--- config.mk ---
export PLATFORM = ihp-sg13g2
export DESIGN_NAME = l1_tags_ctl
export DESIGN_NICKNAME = d
export VERILOG_FILES = /design/src/rtl/l1_tags_ctl.sv
export SDC_FILE = /design/constraint.sdc
export NUM_CORES = 1
export LEC_CHECK = 0
export BUFFER_PORTS_ARGS = -buffer_cell sg13g2_buf_2
export CORE_MARGIN = 20
export CORE_UTILIZATION = 50
export CTS_CLUSTER_DIAMETER = 120
export DETAILED_ROUTE_END_ITERATION = 8
export HOLD_SLACK_MARGIN = 0.12
export PLACE_DENSITY = 0.74
export REMOVE_ABC_BUFFERS = 1
export SYNTH_ARGS = -nofsm -noshare
export SYNTH_HDL_FRONTEND = slang
export SYNTH_SLANG_ARGS = --single-unit
export TNS_END_PERCENT = 30
--- constraint.sdc ---
create_clock -name clk -period 1.85 [get_ports clk]
set_input_delay 0.37 -clock clk [delete_from_list [all_inputs] [get_ports clk]]
set_output_delay 0.37 -clock clk [all_outputs]
set_load 0.005 [all_outputs]
--- src/rtl/l1_tags_ctl.sv ---
// l1_tags_ctl: front-end sequencer/arbiter for one L1 tags array.
//
// Shares the tags array's access, invalidate and clear request/ack channels
// between the CPU access port, a small FIFO of coherence invalidations and
// maintenance clear requests. Only one tags request is outstanding at a time.
//
//   state   | meaning
//   --------+---------------------------------------------------------
//   S_IDLE  | no tags request outstanding; grants are decided here
//   S_ACC   | CPU access issued on the access channel, awaiting ack
//   S_INV   | FIFO-head invalidation issued, awaiting ack
//   S_CLR   | full tags clear issued, awaiting ack
//
// Ports:
//   clk, rst                  clock, synchronous active-high reset
//   i_cpu_*/o_cpu_*           CPU access request and completion
//   i_inv_push/i_inv_adr      invalidation enqueue; o_inv_full back-pressure
//   i_clr_req                 clear request pulse; o_clr_busy, o_clr_done
//   o_tag_*/i_tag_*           tags array request/ack channels
//
// Optional build macro L1_TAGS_CTL_STATS_EN adds o_stat_acc, o_stat_hit and
// o_stat_inv: wrapping counts of CPU acks, CPU hit acks and invalidation acks.

module l1_tags_ctl #(
  parameter int INV_FIFO_DEPTH_LOG2 = 2,
  parameter int INV_STARVE_LIMIT    = 4
) (
  input  logic        clk,
  input  logic        rst,
  input  logic        i_cpu_req,
  input  logic [31:0] i_cpu_adr,
  input  logic        i_cpu_wen,
  output logic        o_cpu_ack,
  output logic        o_cpu_hit,
  output logic        o_cpu_way,
  input  logic        i_inv_push,
  input  logic [31:0] i_inv_adr,
  output logic        o_inv_full,
  input  logic        i_clr_req,
  output logic        o_clr_busy,
  output logic        o_clr_done,
  output logic        o_tag_acc_req,
  output logic [31:0] o_tag_acc_adr,
  output logic        o_tag_acc_wen,
  input  logic        i_tag_acc_ack,
  input  logic        i_tag_acc_hit,
  input  logic        i_tag_acc_way,
  output logic        o_tag_inv_req,
  output logic [31:0] o_tag_inv_adr,
  input  logic        i_tag_inv_ack,
  output logic        o_tag_clr_req,
  input  logic        i_tag_clr_ack
`ifdef L1_TAGS_CTL_STATS_EN
  ,
  output logic [31:0] o_stat_acc,
  output logic [31:0] o_stat_hit,
  output logic [31:0] o_stat_inv
`endif
);

  localparam int PW    = INV_FIFO_DEPTH_LOG2;
  localparam int CW    = INV_FIFO_DEPTH_LOG2 + 1;
  localparam int DEPTH = 1 << INV_FIFO_DEPTH_LOG2;
  localparam logic [PW-1:0] PTR_ONE    = 1;
  localparam logic [CW-1:0] CNT_FULL   = CW'(DEPTH);
  localparam logic [3:0]    STARVE_MAX = 4'(INV_STARVE_LIMIT);

  typedef enum logic [1:0] {S_IDLE, S_ACC, S_INV, S_CLR} state_t;

  state_t        state_q, state_d;
  logic          grant_acc, grant_inv, grant_clr;
  logic          clr_pending_q, clr_want;
  logic [3:0]    starve_q;
  logic [31:0]   acc_adr_q, inv_adr_q;
  logic          acc_wen_q;

  logic [31:0]   fifo_mem [DEPTH];
  logic [PW-1:0] wr_ptr_q, rd_ptr_q;
  logic [CW-1:0] cnt_q, cnt_d;
  logic          inv_full_q, fifo_empty, push_ok;

  assign fifo_empty = (cnt_q == '0);
  assign push_ok    = i_inv_push & ~inv_full_q;
  // A clear pulse arriving in Idle is granted immediately rather than
  // waiting a cycle in clr_pending behind a CPU request.
  assign clr_want   = clr_pending_q | i_clr_req;

  always_comb begin
    state_d   = state_q;
    grant_acc = 1'b0;
    grant_inv = 1'b0;
    grant_clr = 1'b0;
    case (state_q)
      S_IDLE: begin
        if (clr_want) begin
          grant_clr = 1'b1;
          state_d   = S_CLR;
        end else if (!fifo_empty && starve_q == STARVE_MAX) begin
          grant_inv = 1'b1;
          state_d   = S_INV;
        end else if (i_cpu_req) begin
          grant_acc = 1'b1;
          state_d   = S_ACC;
        end else if (!fifo_empty) begin
          grant_inv = 1'b1;
          state_d   = S_INV;
        end
      end
      S_ACC:   if (i_tag_acc_ack) state_d = S_IDLE;
      S_INV:   if (i_tag_inv_ack) state_d = S_IDLE;
      S_CLR:   if (i_tag_clr_ack) state_d = S_IDLE;
      default: state_d = S_IDLE;
    endcase
  end

  // Clear flushes queued entries; a push landing in the same cycle survives.
  always_comb begin
    if (grant_clr) cnt_d = push_ok ? CW'(1) : '0;
    else           cnt_d = cnt_q + CW'(push_ok) - CW'(grant_inv);
  end

  always_ff @(posedge clk) begin
    if (rst) begin
      state_q       <= S_IDLE;
      clr_pending_q <= 1'b0;
      starve_q      <= '0;
      acc_adr_q     <= '0;
      acc_wen_q     <= 1'b0;
      inv_adr_q     <= '0;
      wr_ptr_q      <= '0;
      rd_ptr_q      <= '0;
      cnt_q         <= '0;
      inv_full_q    <= 1'b0;
    end else begin
      state_q    <= state_d;
      cnt_q      <= cnt_d;
      inv_full_q <= (cnt_d == CNT_FULL);
      if (push_ok) wr_ptr_q <= wr_ptr_q + PTR_ONE;
      if (grant_clr)      rd_ptr_q <= wr_ptr_q;
      else if (grant_inv) rd_ptr_q <= rd_ptr_q + PTR_ONE;

      if (grant_clr)                          clr_pending_q <= 1'b0;
      else if (i_clr_req && state_q != S_CLR) clr_pending_q <= 1'b1;

      if (fifo_empty || grant_inv)              starve_q <= '0;
      else if (grant_acc && starve_q != STARVE_MAX) starve_q <= starve_q + 4'd1;

      if (grant_acc) begin
        acc_adr_q <= i_cpu_adr;
        acc_wen_q <= i_cpu_wen;
      end
      if (grant_inv) inv_adr_q <= fifo_mem[rd_ptr_q];
    end
  end

  always_ff @(posedge clk) begin
    if (push_ok) fifo_mem[wr_ptr_q] <= i_inv_adr;
  end

  assign o_tag_acc_req = (state_q == S_ACC);
  assign o_tag_acc_adr = acc_adr_q;
  assign o_tag_acc_wen = acc_wen_q;
  assign o_tag_inv_req = (state_q == S_INV);
  assign o_tag_inv_adr = inv_adr_q;
  assign o_tag_clr_req = (state_q == S_CLR);

  assign o_cpu_ack  = (state_q == S_ACC) & i_tag_acc_ack;
  assign o_cpu_hit  = o_cpu_ack & i_tag_acc_hit;
  assign o_cpu_way  = o_cpu_ack & i_tag_acc_way;
  assign o_inv_full = inv_full_q;
  assign o_clr_busy = clr_pending_q | (state_q == S_CLR);
  assign o_clr_done = (state_q == S_CLR) & i_tag_clr_ack;

`ifdef L1_TAGS_CTL_STATS_EN
  logic [31:0] stat_acc_q, stat_hit_q, stat_inv_q;

  always_ff @(posedge clk) begin
    if (rst) begin
      stat_acc_q <= '0;
      stat_hit_q <= '0;
      stat_inv_q <= '0;
    end else begin
      if (o_cpu_ack) stat_acc_q <= stat_acc_q + 32'd1;
      if (o_cpu_hit) stat_hit_q <= stat_hit_q + 32'd1;
      if (state_q == S_INV && i_tag_inv_ack) stat_inv_q <= stat_inv_q + 32'd1;
    end
  end

  assign o_stat_acc = stat_acc_q;
  assign o_stat_hit = stat_hit_q;
  assign o_stat_inv = stat_inv_q;
`endif

endmodule

==> results.yml, run 1 <==
clock_network:
  clkTransAtPathRegs_ns: 0.03
  cts_tree: "done"
  post-cts-setup-buffers: 0
  insertion_delay_ns: 0.30
  cts_root_buf: "buf_8"
  cts_buffers: 31
  cts_hold_buf: 0
  cts_buffer_depth: 3
  clock_sinks: 208
  cts_max_level: 2
  cts_resized: 0
sta:
  slew_violations: 0
  drv_fanout: 0
  fin_skew_ns: 0.00577
  slew_headroom_pct: 84.8
  setup_viol: 0
  fin_crit_sh_pct: 79.5
  worst_slack_ns: 0.379
  worst_slew_pin_slew_ns: 0.380
  rsz0062_at_grt: "no"
  finalCriticalPeriod_ns: 1.47
  hold_viol_final: 0
  totalNegativeSetupSlack_ns: 0
  max_clock_freq_mhz: 680
logic_synthesis:
  ys_seq_area_share_pct: 60.5
  ys_warn_count: 1
  avgSynthCellArea_um2: 23.5
  synth-simple-area-share_pct: 9.17
  synthMuxAreaShare_pct: 21.1
  synth_xor_area_share_pct: 0.689
  ys_seq_elements: 208
  synthCells: 716
  synth_compound_area_share_pct: 4.99
  synth_comb_area_leader: "multiplexers"
  synthesis.area_um2: 16800
  yosys.cell_types.count: 34
route:
  vias: 6090
  wl_per_cell_um: 26.5
  drtPass1Iterations: 4
  route.antenna.remaining_nets: 0
  initialDrtViolationCount: 170
  drt-total-wl_mm: 29.9
  drc: 0
  vias_per_cell: 5.39
cells_and_area:
  seq_area_um2: 10200
  fin_nets: 1204
  final_layout_size_suffix_gt1_share_pct: 18.8
  multi_input_comb_area_um2: 6060
  diodes: 0
  area_growth_pct: 25.8
  n_fill_cell: 1543
  layout_common_cells: "dfrbpq_1 (208), tiehi (208), buf_2 (159)"
placed_design:
  dp_hpwl_mm: 23.2
  place_ws_ns: 0.301
  gp_congestion: 0.593
  portBuffers: 148
critical_path:
  cp-end-kind: "primary output"
  rr_endpoint: "o_tag_acc_adr[14]"
  critPathLaunchType: "register"
  cp-startpoint: "state_q[0]"
  critical_path_arrival_ns: 1.10
  r2r_start: "cnt_q[1]"
  cp_max_fo: 8
  cp_data_required_time_ns: 1.48
  r2r_slack_ns: 0.38
  setup.worst_path.class: "register to primary output"
  crit_path_end: "o_cpu_hit"
  rr_worst_depth: 7
flow_run:
  cap_viol_max_count: 0
die:
  core_area_um2: 32600
  ios: 149
  die_y_um: 224
  initial_core_util_pct: 51.7
  nWellTaps: 0
  row_count: 47
  dieWidth_um: 224
  die-area_um2: 50000
global_route:
  grt_pass1_vias: 6602
  grt_pass1_wl_mm: 46.1
  track_usage_pct: 7.85
  overflow: 0
  grt_max_degree: 9
  antenna_found_initial: 0
pwr:
  p_leak_nw: 850
  vdd_drop_max_mv: 7.79
  power_mw: 13.0
  power_density_nw_per_um2: 613
hold_path:
  min_path_type: "input port to register"
outcome:
  outcome: "complete, no violations"
per-stage QoR:
step	hold slack, ns	instance area [um^2]	utilization [%]	std cells
after floorplan	0.279	17800	-	875
after global placement	0.285	19800	60.8	1096
after detailed placement	0.289	19800	60.8	1096
after CTS	0.221	21200	65.0	1129
after global routing	0.219	21200	65.0	1129
final	0.244	21200	65.0	1129
worst min path at each step:
stage	start	to	slack (ns)	depth (start not counted)
global route	i_cpu_adr[13]	o_tag_acc_adr[13]	0.22	3
finish	i_cpu_adr[4]	o_tag_acc_adr[4]	0.24	3
floorplan	o_tag_acc_adr[0]	o_tag_acc_adr[0]	0.28	2
detailed placement	o_tag_inv_adr[29]	o_tag_inv_adr[29]	0.29	2
CTS	i_cpu_adr[4]	o_tag_acc_adr[4]	0.22	3
global placement	o_tag_acc_adr[1]	o_tag_acc_adr[1]	0.29	2
routing by layer:
layer | routed length (um) | global-route usage (%)
Metal5 | 0 | 0
Metal4 | 398 | 0.287
Metal3 | 14800 | 14.0
Metal2 | 14800 | 17.5
logic make-up (layout without fill, tap and decap cells):
| logic type | Yosys count | count (layout) |
|---|---|---|
| AOI/OAI and AO/OA | 89 | 89 |
| xor gates and xnor gates | 8 | 8 |
| buffers and inverters | 54 | 260 |
| DFF | 208 | 208 |
| muxes | 161 | 161 |
| other | 1 | 208 |
| and+or+nand+nor | 195 | 195 |
registers in the layout, indices dropped and copies added, names as in the netlist, 2 cells and up:
register,flops
fifo_mem,128
o_tag_acc_adr,32
o_tag_inv_adr,32
starve_q,4
cnt_q,3
rd_ptr_q,2
state_q,2
wr_ptr_q,2
cell usage after synthesis (all sizes together):
cell,instances,area share [%]
nand2b,5,0.27
mux4,32,7.2
or2,2,0.11
nand3b,1,0.075
nor2,21,0.99
mux2,129,14
a22oi,3,0.19
inv,6,0.19
nor2b,6,0.34
xor2,3,0.26
xnor2,5,0.43
a21oi,73,4.0
a21o,3,0.23
nor3,6,0.41
nand2,138,6.0
nand3,6,0.32
o21ai,8,0.43
nand4,3,0.19
and2,5,0.27
dfrbpq,208,60
a221oi,2,0.17
or4,1,0.086
nor4,1,0.13
tiehi,1,0.043
buf,48,3.3
power by group:
part	internal, mW	total (mW)	switching (mW)
clock network	2.38	3.64	1.26
registers	7.44	7.80	0.362
logic	0.963	1.55	0.583
total	10.8	13.0	2.20
cell type report:
class	count	share of cell area [%]
clock buffer	33	6.55
inverter	6	0.154
multi-input combinational	453	28.6
sequential	208	48.1
tie	208	7.12
timing repair buffer	221	9.49
worst max-delay path, cell delays in order (launching register included):
cell,delay [ns]
dfrbpq_1,0.18
buf_1,0.16
nor2b_1,0.17
and2_1,0.13
and2_1,0.09
buf_2,0.07
Note: power is estimated with default switching activity, not from simulation.
==> inputs of run 2 (changes only) <==
==> constraint.sdc (replaced) <==
create_clock -name clk -period 1.4 [get_ports clk]
set_input_delay 0.28 -clock clk [delete_from_list [all_inputs] [get_ports clk]]
set_output_delay 0.28 -clock clk [all_outputs]
set_load 0.005 [all_outputs]
==> run 2 against run 1 <==
First-iteration DRC count is 24% higher. Count of clock-buffer cells in the layout is the same. Wire length is 0.96% higher. Sequential share of layout area shrank 0.46 points. Clock skew increased by 0.0065 ns.
==> results.yml, run 2 (synthesis results as in run 1) <==
clock_network:
  cts_max_level: 2
  insertion_delay_ns: 0.30
  post-cts-setup-buffers: 0
  clock_sinks: 208
  cts_buffer_depth: 3
  cts_tree: "done"
  clkTransAtPathRegs_ns: 0.03
  cts_root_buf: "buf_8"
  cts_buffers: 31
route:
  route.antenna.remaining_nets: 0
  initialDrtViolationCount: 210
  drt-total-wl_mm: 30.2
  drtPass1Iterations: 4
  vias_per_cell: 5.33
  wl_per_cell_um: 26.4
  drc: 0
  vias: 6097
global_route:
  track_usage_pct: 7.96
  grt_use_metal2_pct: 18.4
  grtUsagemetal3_pct: 13.9
  metal4_usage_pct: 0
  overflow: 0
  antenna_found_initial: 0
  grt_pass1_vias: 6842
  grt_pass1_wl_mm: 47.2
  grt_busiest_layer: "Metal2"
  grt_max_degree: 9
sta:
  fin_crit_sh_pct: 94.6
  setup_viol: 0
  slew_headroom_pct: 86.9
  fin_skew_ns: 0.0122
  worst_slack_ns: 0.0759
  hold_viol_final: 0
  rsz0062_at_grt: "no"
  slew_violations: 0
  finalCriticalPeriod_ns: 1.32
  max_clock_freq_mhz: 755
  worst_slew_pin_slew_ns: 0.329
  drv_fanout: 0
die:
  ios: 149
  nWellTaps: 0
  row_count: 47
  die-area_um2: 50000
  initial_core_util_pct: 51.7
  core_area_um2: 32600
  die_y_um: 224
  dieWidth_um: 224
placed_design:
  dp_hpwl_mm: 23.4
  portBuffers: 148
  place_ws_ns: 0.0308
  gp_congestion: 0.592
critical_path:
  critPathLaunchType: "register"
  cp_max_fo: 7
  crit_path_cell_trace: "buf_8 > nor2b_1 > and2_1 > and2_1 > buf_2"
  critPathTopFamily: "simple AND/OR/NAND/NOR gates"
  max_stage_delay_ns: 0.21
  cp.buffers_inverters: 2
  crit_slowest_cell: "dfrbpq_1"
  critical_path_arrival_ns: 1.04
  setup.worst_path.class: "register to primary output"
  cp_data_required_time_ns: 1.12
  cp-end-kind: "primary output"
  crit_top_cell: "and2_1"
pwr:
  power_density_nw_per_um2: 805
  vdd_drop_max_mv: 13.9
  p_leak_nw: 846
  power_mw: 17.2
cells_and_area:
  diodes: 0
  largest_register: "fifo_mem"
  final_layout_size_suffix_gt1_share_pct: 20.2
  fin_nets: 1218
  layout_common_cells: "dfrbpq_1 (208), tiehi (208), buf_2 (169)"
  area_growth_pct: 27.0
  largest_reg_flops: 128
flow_run:
  cap_viol_max_count: 0
outcome:
  outcome: "complete, no violations"
hold_path:
  min_path_type: "input port to register"
-- run 2: cell count changes in the layout (fill, tap and decap cells not counted), sizes merged --
cell  change
buf      +14
-- run 2: cell type report --
cell class / instances / area, um^2
fill: 1520 / 11200
timing repair buffer: 235 / 2220
inverter: 6 / 32.7
tie: 208 / 1510
sequential: 208 / 10200
clock buffer: 33 / 1390
multi-input combinational: 453 / 6060
-- run 2: layer usage --
layer / up-vias / wire length (um)
Metal5: - / 0
Metal4: 0 / 136
Metal3: 35 / 14600
Metal2: 2711 / 15500
Metal1: 3351 / -
-- run 2: metrics by stage --
stage / instance area [um^2] / cells / TNS (ns) / hold slack [ns] / util (%)
3_3_place_gp: 20000 / 1110 / 0 / 0.284 / 61.4
5_1_grt: 21400 / 1143 / 0 / 0.127 / 65.7
3_5_place_dp: 20000 / 1110 / 0 / 0.288 / 61.4
2_1_floorplan: 17800 / 875 / -34.08 / 0.279 / -
4_1_cts: 21400 / 1143 / 0 / 0.128 / 65.6
6_report: 21400 / 1143 / 0 / 0.149 / 65.7
-- run 2: timing repair --
item	in CTS	in global routing
pin swaps	0	1
hold buffers	0	0
resized for setup	1	2
gates cloned	0	0
setup endpoints to repair	2	8
-- run 2: path summary, 6_finish.rpt --
kind	startpoint	slack, ns	end	depth (start not counted)
worst max-delay path	state_q[0]	0.08	o_cpu_hit	5
worst min-delay path	i_cpu_adr[29]	0.15	o_tag_acc_adr[29]	3
worst max register to register	state_q[1]	0.12	o_tag_inv_adr[3]	7
worst min register to register	o_tag_acc_wen	0.29	o_tag_acc_wen	2
-- run 2: report_power, final --
group / internal (mW) / switching, mW / total, mW
sequential: 9.83 / 0.478 / 10.3
combinational: 1.31 / 0.780 / 2.09
clock: 3.15 / 1.68 / 4.83
-- run 2: worst min-delay path: stages --
cell and delay [ns]:
buf_2 0.06, nand2_1 0.03, a21oi_1 0.05
==> inputs of run 3 (changes only) <==
--- a/config.mk
+++ b/config.mk
@@ -7,11 +7,11 @@
 export LEC_CHECK = 0
 export BUFFER_PORTS_ARGS = -buffer_cell sg13g2_buf_2
 export CORE_MARGIN = 20
-export CORE_UTILIZATION = 50
+export CORE_UTILIZATION = 51
 export CTS_CLUSTER_DIAMETER = 120
 export DETAILED_ROUTE_END_ITERATION = 8
 export HOLD_SLACK_MARGIN = 0.12
-export PLACE_DENSITY = 0.74
+export PLACE_DENSITY = 0.78
 export REMOVE_ABC_BUFFERS = 1
 export SYNTH_ARGS = -nofsm -noshare
 export SYNTH_HDL_FRONTEND = slang
==> constraint.sdc (replaced) <==
create_clock -name clk -period 1.1 [get_ports clk]
set_input_delay 0.22 -clock clk [delete_from_list [all_inputs] [get_ports clk]]
set_output_delay 0.22 -clock clk [all_outputs]
set_load 0.005 [all_outputs]
==> run 3 against run 2 <==
Count of clock-buffer cells in the layout is the same. Total power grew 32%. Core utilization up 8.9 points. The flow now finishes with violations (negative setup slack). Critical path depth rose by 1. Flip-flop and latch count unchanged. Cell count is 8.7% higher. Hold slack lost 0.013 ns. Wire length increased by 23%. Register-to-register slack got worse by 0.20 ns. Cell area grew 12%.
==> results.yml, run 3 (synthesis results as in run 1) <==
global_route:
  overflow: 0
  antenna_found_initial: 0
  track_usage_pct: 9.34
  grt_max_degree: 9
  grt_pass1_vias: 7282
  grt_pass1_wl_mm: 53.0
cells_and_area:
  diodes: 0
  final_layout_size_suffix_gt1_share_pct: 32.0
  area_growth_pct: 42.6
  final_cells: 1243
  largest_reg_flops: 128
  largest_register: "fifo_mem"
  layout_common_cells: "tiehi (208), dfrbpq_1 (206), buf_2 (170)"
  final_common_cell: "tiehi"
  fin_nets: 1318
  utilization_pct: 74.5
sta:
  worst_slew_pin_slew_ns: 0.333
  slew_violations: 0
  hold_viol_final: 0
  worst_slack_ns: -0.0847
  drv_fanout: 0
  rsz0062_at_grt: "yes"
  fin_skew_ns: 0.0130
  max_clock_freq_mhz: 844
  setup_viol: 59
  finalCriticalPeriod_ns: 1.18
  fin_crit_sh_pct: 108
  slew_headroom_pct: 86.7
pwr:
  power_density_nw_per_um2: 948
  swShare_pct: 17.9
  p_int_mw: 18.7
  p_leak_nw: 744
  power.share.clock_pct: 27.2
  vdd_drop_max_mv: 20.8
  p_comb_share_pct: 15.0
  power.switching_mw: 4.08
  p_seq_share_pct: 57.8
critical_path:
  cp_data_required_time_ns: 0.88
  setup.worst_path.class: "register to primary output"
  cp-end-kind: "primary output"
  critical_path_arrival_ns: 0.96
  cp_max_fo: 3
  critPathLaunchType: "register"
route:
  vias_per_cell: 5.62
  wl_per_cell_um: 29.9
  route.antenna.remaining_nets: 0
  drtPass1Iterations: 4
  drc: 0
  vias: 6990
  drt-total-wl_mm: 37.2
  initialDrtViolationCount: 316
clock_network:
  clock_sinks: 208
  cts_tree: "done"
  insertion_delay_ns: 0.30
  cts_buffer_depth: 3
  clkTransAtPathRegs_ns: 0.03
  cts_root_buf: "buf_8"
  cts_max_level: 2
  cts_buffers: 31
die:
  dieWidth_um: 222
  ios: 149
  initial_core_util_pct: 52.3
  die-area_um2: 49200
  row_count: 47
  core_area_um2: 32200
  nWellTaps: 0
  die_y_um: 222
outcome:
  outcome: "complete, but fails checks"
  violations: "negative setup slack"
placed_design:
  portBuffers: 148
  dp_hpwl_mm: 24.6
  place_ws_ns: -0.145
  placed_cells: 1142
  gp_congestion: 0.502
hold_path:
  min_path_type: "input port to register"
flow_run:
  cap_viol_max_count: 0
run 3: changes by cell type in the layout (fill, tap and decap cells not counted), sizes merged:
cell,previous run,this run
buf,268,324
dlygate4sd3,0,44
run 3: area by class of cell:
type                            count  area, um^2
Clock buffer                       33        1390
Fill cell                        1228        8200
Inverter                            6        34.5
Multi-Input combinational cell    453        6570
Sequential cell                   208       10200
Tie cell                          208        1510
Timing Repair Buffer              335        4340
run 3: per-stage QoR:
stage          setup TNS [ns]  area, um^2  total power, mW  hold slack (ns)
6_report                -2.35       24000             22.8            0.137
5_1_grt                 -5.70       24000             23.4            0.123
4_1_cts                 -1.13       23500             22.6            0.120
3_5_place_dp            -6.90       20800             16.1            0.287
3_3_place_gp            -2.93       20800             16.0            0.284
2_1_floorplan          -79.68       17800             15.0            0.273
run 3: repair_timing:
| item | in CTS | in global routing |
|---|---|---|
| hold buffers | 38 | 6 |
| setup endpoints to repair | 73 | 102 |
| hold endpoints to repair | 40 | 6 |
| gates resized for setup | 86 | 81 |
| pin swaps | 33 | 44 |
| setup buffers | 15 | 10 |
run 3: worst paths after layout:
kind                            cells past startpoint           endpoint         startpoint  slack [ns]
worst max-delay path                                6         o_clr_busy         state_q[0]       -0.08
worst min-delay path                                2    fifo_mem[3][21]      i_inv_adr[21]        0.14
worst max register to register                      7   o_tag_acc_adr[2]         state_q[0]       -0.08
worst min register to register                      2  o_tag_inv_adr[28]  o_tag_inv_adr[28]        0.29
run 3: power by group through the flow:
stage / registers [mW] / clock network [mW] / logic, mW
floorplan: 13.1 / 0 / 1.89
finish: 13.2 / 6.19 / 3.42
CTS: 13.2 / 6.21 / 3.18
detailed placement: 13.2 / 0 / 2.88
global route: 13.3 / 6.48 / 3.66
global placement: 13.2 / 0 / 2.81
run 3: per-layer routing:
metal,global-route usage (%),vias up,wire length (um)
Metal2,23.6,3221,19700
Metal5,0,-,37
Metal3,14.6,204,15900
Metal1,-,3563,-
Metal4,0.108,2,1650
run 3: worst max-delay path, cell delays in order (launching register included):
cell	delay, ns
dfrbpq_2	0.20
buf_8	0.08
buf_2	0.07
nand2_2	0.08
buf_2	0.10
nand2b_1	0.05
buf_2	0.09
